--- src/rtl/collision_ci_host.sv ---
// Initiator for the collision-search custom instruction: loads the message,
// launches a search, polls status and collects the digest count and collision.
module collision_ci_host #(
    parameter int RESP_TIMEOUT = 1024,
    parameter int MAX_POLLS    = 65535,
    parameter int POLL_GAP     = 4
) (
    input  logic        clk,
    input  logic        reset,
    input  logic        go,
    input  logic [31:0] target,
    output logic [2:0]  msg_pair,
    input  logic [31:0] msg_hi,
    input  logic [31:0] msg_lo,
    output logic        ci_clk_en,
    output logic        ci_reset,
    output logic        ci_start,
    output logic [31:0] ci_dataa,
    output logic [31:0] ci_datab,
    output logic [2:0]  ci_n,
    input  logic        ci_done,
    input  logic [31:0] ci_result,
    output logic        busy,
    output logic        result_valid,
    output logic        error,
    output logic [31:0] collision,
    output logic [31:0] digest_count,
    output logic [15:0] poll_count
);
    localparam int CNT_MAX = (RESP_TIMEOUT > POLL_GAP) ? RESP_TIMEOUT : POLL_GAP;
    localparam int CW = $clog2(CNT_MAX + 1);
    localparam logic [CW-1:0] TMO_LAST = CW'(RESP_TIMEOUT - 1);
    localparam logic [CW-1:0] GAP_LAST = CW'((POLL_GAP > 0) ? POLL_GAP - 1 : 0);
    localparam logic [15:0]   POLL_LIM = 16'(MAX_POLLS);

    localparam logic [2:0] OP_LOAD = 3'd0;
    localparam logic [2:0] OP_SRCH = 3'd1;
    localparam logic [2:0] OP_COLL = 3'd2;
    localparam logic [2:0] OP_STAT = 3'd3;
    localparam logic [2:0] OP_CNT  = 3'd4;

    typedef enum logic [3:0] {
        IDLE, LOAD_ISSUE, LOAD_WAIT, SRCH_ISSUE, SRCH_WAIT, STAT_ISSUE, STAT_WAIT,
        CNT_ISSUE, CNT_WAIT, GAP, COLL_ISSUE, COLL_WAIT, FINISH, ABORT
    } state_t;

    state_t        state, state_nxt;
    logic [2:0]    pair, pair_nxt;
    logic [CW-1:0] cnt;
    logic [31:0]   tgt;
    logic          rst_hold;
    logic          is_wait;
    logic          is_issue_nxt;

    always_ff @(posedge clk or posedge reset) begin
        if (reset) state <= IDLE;
        else       state <= state_nxt;
    end

    always_comb begin
        state_nxt = state;
        pair_nxt  = pair;
        is_wait   = state inside {LOAD_WAIT, SRCH_WAIT, STAT_WAIT, CNT_WAIT, COLL_WAIT};
        case (state)
            IDLE: if (go) begin
                state_nxt = LOAD_ISSUE;
                pair_nxt  = 3'd0;
            end
            LOAD_ISSUE: state_nxt = LOAD_WAIT;
            LOAD_WAIT: if (ci_done) begin
                if (pair == 3'd7) begin
                    state_nxt = SRCH_ISSUE;
                end else begin
                    pair_nxt  = pair + 3'd1;
                    state_nxt = LOAD_ISSUE;
                end
            end
            SRCH_ISSUE: state_nxt = SRCH_WAIT;
            SRCH_WAIT:  if (ci_done) state_nxt = STAT_ISSUE;
            STAT_ISSUE: state_nxt = STAT_WAIT;
            STAT_WAIT: if (ci_done) begin
                if (ci_result == 32'd1)         state_nxt = COLL_ISSUE;
                else if (poll_count == POLL_LIM) state_nxt = ABORT;
                else                             state_nxt = CNT_ISSUE;
            end
            CNT_ISSUE: state_nxt = CNT_WAIT;
            CNT_WAIT: if (ci_done) state_nxt = (POLL_GAP == 0) ? STAT_ISSUE : GAP;
            GAP:        if (cnt == GAP_LAST) state_nxt = STAT_ISSUE;
            COLL_ISSUE: state_nxt = COLL_WAIT;
            COLL_WAIT:  if (ci_done) state_nxt = FINISH;
            FINISH:     state_nxt = IDLE;
            ABORT:      state_nxt = IDLE;
            default:    state_nxt = IDLE;
        endcase
        if (is_wait && !ci_done && cnt == TMO_LAST) state_nxt = ABORT;
    end

    assign is_issue_nxt = state_nxt inside {LOAD_ISSUE, SRCH_ISSUE, STAT_ISSUE, CNT_ISSUE, COLL_ISSUE};
    assign ci_start     = state inside {LOAD_ISSUE, SRCH_ISSUE, STAT_ISSUE, CNT_ISSUE, COLL_ISSUE};
    assign ci_clk_en    = ci_start;
    assign busy         = !(state inside {IDLE, FINISH, ABORT});
    assign result_valid = (state == FINISH);
    assign error        = (state == ABORT);
    assign ci_reset     = rst_hold | (state == ABORT);
    // Look-ahead pair so the message words are valid on the edge that loads the operands.
    assign msg_pair     = pair_nxt;

    always_ff @(posedge clk or posedge reset) begin
        if (reset) begin
            pair         <= 3'd0;
            cnt          <= '0;
            tgt          <= 32'd0;
            rst_hold     <= 1'b1;
            ci_n         <= 3'd0;
            ci_dataa     <= 32'd0;
            ci_datab     <= 32'd0;
            collision    <= 32'd0;
            digest_count <= 32'd0;
            poll_count   <= 16'd0;
        end else begin
            pair <= pair_nxt;
            // One counter serves both the response timeout and the poll gap.
            if (state_nxt != state)            cnt <= '0;
            else if (is_wait || state == GAP)  cnt <= cnt + 1'b1;

            if (state == IDLE && go) begin
                tgt        <= target;
                poll_count <= 16'd0;
            end
            if (is_issue_nxt) rst_hold <= 1'b0;

            if (state_nxt != state) begin
                case (state_nxt)
                    LOAD_ISSUE: begin
                        ci_n     <= OP_LOAD;
                        ci_dataa <= msg_hi;
                        ci_datab <= msg_lo;
                    end
                    SRCH_ISSUE: begin
                        ci_n     <= OP_SRCH;
                        ci_dataa <= tgt;
                        ci_datab <= 32'd0;
                    end
                    STAT_ISSUE: begin
                        ci_n     <= OP_STAT;
                        ci_dataa <= 32'd0;
                        ci_datab <= 32'd0;
                        if (poll_count != POLL_LIM) poll_count <= poll_count + 16'd1;
                    end
                    CNT_ISSUE: begin
                        ci_n     <= OP_CNT;
                        ci_dataa <= 32'd0;
                        ci_datab <= 32'd0;
                    end
                    COLL_ISSUE: begin
                        ci_n     <= OP_COLL;
                        ci_dataa <= 32'd0;
                        ci_datab <= 32'd0;
                    end
                    default: ;
                endcase
            end

            if (ci_done && state == CNT_WAIT)  digest_count <= ci_result;
            if (ci_done && state == COLL_WAIT) collision    <= ci_result;
        end
    end
endmodule

--- config.mk ---
export PLATFORM = ihp-sg13g2
export DESIGN_NAME = collision_ci_host
export DESIGN_NICKNAME = d
export VERILOG_FILES = /design/src/rtl/collision_ci_host.sv
export SDC_FILE = /design/constraint.sdc
export NUM_CORES = 1
export LEC_CHECK = 0
export BUFFER_PORTS_ARGS = -buffer_cell sg13g2_buf_2
export CAP_MARGIN = 5
export CORE_MARGIN = 20
export CORE_UTILIZATION = 52
export DETAILED_ROUTE_END_ITERATION = 6
export PLACE_DENSITY = 0.81
export SLEW_MARGIN = 10
export SYNTH_ARGS = -nofsm -noshare
export SYNTH_HDL_FRONTEND = slang
export SYNTH_SLANG_ARGS = --single-unit
--- constraint.sdc ---
create_clock -name clk -period 4.61 [get_ports clk]
set_clock_uncertainty 0.1 [all_clocks]
set_input_delay 0.461 -clock clk [delete_from_list [all_inputs] [get_ports clk]]
set_output_delay 0.461 -clock clk [all_outputs]
set_load 0.02 [all_outputs]
# Word-level counts from Yosys, hierarchy flattened
# Cells that the tools add are included.
[word_totals]
register_bits = 198
latch_bits = 0
ram_bits = 0
mem_bits_ro = 0
in_bits = 132
out_inout_bits = 156
word_cells = 86
n_memories = 0
[classes]
addsub = 3
n_mul = 0
div_mod_pow = 0
n_lt_le_gt_ge = 0
eq_ne = 25
shift = 0
n_mux = 25
bitwise_logic = 1
reduce_logical = 21
[op_table]
columns = ["cell", "count"]
rows = [
  ["32-bit case mux with 3 select lines", 1],
  ["16-bit 2-to-1 mux", 4],
  ["32-bit case mux with 2 select lines", 1],
  ["4-bit case mux with 12 select lines", 1],
  ["4-bit 2-to-1 mux", 10],
  ["32-bit by 1-bit equality test with 1-bit output, second input constant", 1],
  ["4-bit equality test, second input constant", 7],
  ["4-bit by 3-bit equality test with 1-bit output, second input constant", 6],
  ["11-bit 2-to-1 mux", 2],
  ["16-bit by 1-bit adder with 16-bit output, second input constant", 1],
  ["16-bit equality test, second input constant", 1],
  ["16-bit inequality test, second input constant", 1],
  ["3-bit case mux with 5 select lines", 1],
  ["5-bit nonzero test", 3],
  ["4-bit by 2-bit equality test with 1-bit output, second input constant", 3],
  ["11-bit by 1-bit adder with 11-bit output, second input constant", 1],
  ["11-bit by 10-bit equality test with 1-bit output, second input constant", 1],
  ["11-bit by 2-bit equality test with 1-bit output, second input constant", 1],
  ["3-bit 2-to-1 mux", 3],
  ["4-bit by 1-bit equality test with 1-bit output, second input constant", 2],
  ["3-bit case mux with 2 select lines", 1],
  ["2-bit AND reduction", 3],
  ["3-bit nonzero test", 2],
  ["1-bit logical AND", 5],
  ["11 further kinds", 13],
]

# Depth between registers and ports, before layout
[logic_depth]
depth_word = 10
ltp_mapped = 12
ltp_nobuf = 7

# Worst setup path after synthesis
# OpenSTA, ideal clock, no wires.
[synth_timing]
kind = "input -> register"
start = "input ci_result[4]"
end = "register ci_dataa[0]"
setup_ns = 0.126
t_arrival_ns = 1.719
required_time_ns = 4.384
setup_slack_ns = 2.665
cell_stages = 11
n_path_buf = 4
path_cell_list = "or4_1 > nor4_2 > nand4_1 > buf_4 > a221oi_1 > nand2_2 > mux2_1 > buf_4 > buf_16 > buf_16 > o21ai_1"
[synth_between]
elab_chain_len = 9
word_cells_on_any_way = 15
classes_between = "7 x eq/ne; 5 x mux; 3 x reduce/logical"
[synth_lines]
columns = ["element", "line_no", "rtl"]
rows = [
  ["start: declaration", "22", "input logic [31:0] ci_result,"],
  ["32-bit by 1-bit equality test with 1-bit output (*)", "82", "if (ci_result == 32'd1) state_nxt = COLL_ISSUE;"],
  ["4-bit 2-to-1 mux (*)", "82", ""],
  ["4-bit 2-to-1 mux (*)", "81", "STAT_WAIT: if (ci_done) begin"],
  ["4-bit case mux with 12 select lines (*)", "64", "case (state)"],
  ["4-bit 2-to-1 mux (*)", "95", "if (is_wait && !ci_done && cnt == TMO_LAST) state_nxt = ABORT;"],
  ["named net state_nxt[0]", "47", "state_t state, state_nxt;"],
  ["4-bit by 3-bit equality test with 1-bit output / 4-bit equality test (equally long branches)", "133", "case (state_nxt)"],
  ["3-bit OR reduction (no source line)", "--", ""],
  ["3-bit nonzero test (no source line)", "--", ""],
  ["2-bit AND reduction (no source line)", "--", ""],
  ["end signal: assignment", "136", "ci_dataa <= msg_hi;"],
  ["end signal: assignment", "141", "ci_dataa <= tgt;"],
  ["end: declaration", "18", "output logic [31:0] ci_dataa,"],
]
# The timed path passes the listed nets; every way through them passes the cells marked *.
# A chain may end at the register's enable or synchronous reset.

# Final worst setup path
[layout_timing]
start = "input ci_result[25]"
end = "register ci_dataa[15]"
[layout_between]
elab_chain_len = 9
word_cells_on_any_way = 15
classes_between = "7 x eq/ne; 5 x mux; 3 x reduce/logical"
[layout_lines]
columns = ["element", "line_no"]
rows = [
  ["32-bit by 1-bit equality test with 1-bit output (*)", "82"],
  ["4-bit 2-to-1 mux (*)", "82"],
  ["4-bit 2-to-1 mux (*)", "81"],
  ["4-bit case mux with 12 select lines (*)", "64"],
  ["4-bit 2-to-1 mux (*)", "95"],
  ["4-bit by 3-bit equality test with 1-bit output / 4-bit equality test (equally long branches)", "133"],
  ["3-bit OR reduction (no source line)", "--"],
  ["3-bit nonzero test (no source line)", "--"],
  ["2-bit AND reduction (no source line)", "--"],
]
# Mark *: on every way between the ends. The rest lies on a longest branch, timed or not.

==> out/qor.yml <==
outcome:
  status: "complete, but fails checks"
  violations: "fanout limit"
detailed_routing:
  dr.pass1.iters: 4
  viasPerCell: 6.28
  wl_per_cell_um: 32.2
  ant_nets: 0
  wirelength_um: 37500
  drtIter0Drc: 367
  num_vias: 7309
  drc: 0
timing:
  fmax_mhz: 376
  fanout_violations: 1
  tns_ns: 0
  slew_headroom_pct: 78.7
  fin_crit_sh_pct: 57.7
  setup_violations: 0
  hold_ws_ns: 0.154
  finalHoldViolations: 0
  slew_viol_final: 0
  worstMarginPinSlew_ns: 0.534
  min_period_ns: 2.66
  rsz0062_at_grt: "false"
floorplan:
  placementRows: 46
  tap_cells: 0
  core_area_sq_mm: 0.0307
  start_util_pct: 53.0
  pin_count: 288
  fp.dieH_um: 217
  die_width_um: 217
  dieArea_sq_mm: 0.0470
logic_synthesis:
  syn-num-nets: 925
  synth_cell_type_count: 34
  synth.area.top_cells: "dfrbpq_1, mux2_1, o21ai_1"
  syn_avg_cell_area_sq_um: 20.5
  syn_inst: 793
  synth.most_common_cell: "dfrbpq_1"
  yosysSeqAreaShare_pct: 59.6
  synth-main-ff-cell: "dfrbpq_1"
  synth_top_area_share_pct: 59.6
  yosysTopAreaCell: "dfrbpq_1"
  synth-seq-cells: 198
  yosys_warnings: 1
  ys_top_cells_by_count: "dfrbpq_1, mux2_1, o21ai_1, inv_1, nand2_1"
  syn_area_sq_mm: 0.0163
clock_tree:
  clockRootBuffer: "buf_8"
  max-clock-path-buffers: 3
  cts_setup_buffers: 0
  clk_pin_slew_ns: 0.03
  cts_sinks: 198
  cts_tree: "built"
  clk_latency_ns: 0.37
  cts_resized: 0
  cts_buffers: 49
  htree_num_levels: 5
  ctsHoldBuffers: 0
global_route:
  grt_pass1_wl_um: 56100
  grt_max_degree: 17
  antenna_found_initial: 0
  track_usage_pct: 10.4
  gr-total-overflow: 0
  first_global_vias: 7461
place:
  place.gp.congestion: 0.603
  place_hpwl_um: 29700
  io_buffer_count: 287
pwr:
  p_per_area_mw_per_mm2: 339
  irDropWorstVdd_mv: 5.85
  p_leak_nw: 808
hold_path:
  hold_depth: 3
  hold_end: "ci_datab[21]$_DFFE_PP0P_"
  min-delay-start: "msg_lo[21]"
  hold_class: "in2reg"
critical_path:
  cp-end-kind: "flip-flop"
  path_class: "in2reg"
  r2r_slack_ns: 2.02
  r2r_end: "ci_datab[19]$_DFFE_PP0P_"
  reg2reg_depth: 13
  reg2reg_from: "state[1]$_DFF_PP0_"
  startpoint_type: "primary input"
  worstPathMaxFanout: 8
  required_ns: 4.75
  arrival_ns: 2.80
layout:
  nNetsFinal: 1292
  diodes: 0
  fillCellCount: 1426
  layout-drive-gt1-share_pct: 29.4
  areaGrowthSynthToFinish_pct: 24.4
flow_run:
  cap_violations: 0
registers in the layout (all words and copies together), names as in the netlist, 3 cells and up:
signal and count:
collision 32, ci_datab 32, poll_count 16, digest_count 32, tgt 32, ci_dataa 32, cnt 11, ci_n 3
pair 3, state 4
worst max path at each step:
stage	from	end	slack [ns]	depth (start not counted)
floorplan	reset	ci_dataa[0]$_DFFE_PP0P_	0.48	1
global placement	ci_result[25]	ci_dataa[27]$_DFFE_PP0P_	1.73	11
detailed placement	ci_result[25]	ci_dataa[15]$_DFFE_PP0P_	1.65	11
CTS	poll_count[2]$_DFF_PP0_	ci_datab[19]$_DFFE_PP0P_	1.99	11
global route	state[1]$_DFF_PP0_	ci_datab[19]$_DFFE_PP0P_	1.71	13
finish	ci_result[25]	ci_dataa[15]$_DFFE_PP0P_	1.95	11
power by group:
group,switching [mW],total (mW),internal [mW]
logic,1.11,1.87,0.759
registers,0.229,3.45,3.22
clock network,0.509,1.54,1.03
logic make-up (layout without fill, tap and decap cells):
| group | Yosys count | after routing | synth area share, % |
|---|---|---|---|
| flops | 198 | 198 | 59.6 |
| xor+xnor | 13 | 13 | 1.16 |
| compound gates | 145 | 145 | 9.04 |
| mux | 101 | 101 | 11.3 |
| simple gates | 202 | 202 | 11.5 |
| buf+inv | 134 | 505 | 7.41 |
metrics by stage:
stage / setup WS, ns / cell area (sq um) / std cells / utilization, % / total power, mW
after floorplan: 0.484 / 16300 / 793 / - / 4.86
after global placement: 1.73 / 18700 / 1109 / 60.9 / 5.26
after detailed placement: 1.65 / 18700 / 1109 / 60.9 / 5.32
after CTS: 1.99 / 20200 / 1164 / 65.9 / 6.88
after global routing: 1.71 / 20200 / 1164 / 65.9 / 7.16
final: 1.95 / 20200 / 1164 / 65.9 / 6.86
worst max-delay path, stage by stage:
cell and delay, ns:
buf_2 0.07, nor4_1 0.21, and4_1 0.24, nand4_1 0.45
a21o_1 0.21, a221oi_1 0.22, mux2_1 0.21, buf_1 0.21
buf_1 0.21, buf_1 0.21, o21ai_1 0.10
per-layer routing:
| layer | track usage, % | wire, um |
|---|---|---|
| Metal4 | 0 | 917 |
| Metal5 | 0 | 20 |
| Metal3 | 14.6 | 15000 |
| Metal2 | 28.4 | 21600 |
layout make-up:
| class | count | area (sq um) | area share (%) |
|---|---|---|---|
| Sequential cell | 198 | 9700 | 47.9 |
| Multi-Input combinational cell | 461 | 5370 | 26.5 |
| Inverter | 78 | 425 | 2.10 |
| Clock buffer | 49 | 1500 | 7.43 |
| Timing Repair Buffer | 372 | 3220 | 15.9 |
| Clock inverter | 6 | 32.7 | 0.161 |
cell usage in the layout, fill, tap and decap left out, drive strengths merged, types with 4 or more instances in the layout:
master  instances
o21ai          79
xnor2           7
a221oi         14
a21oi          12
nor4           11
nand3          12
or2             6
and3            7
mux2          101
and2           19
a21o            4
nand4          15
buf           421
xor2            6
nor3           23
dfrbpq        198
nor2b          10
nand2          59
inv            84
nand2b          6
and4            9
a22oi          36
nor2           19
Note: power is estimated with default switching activity, not from simulation.
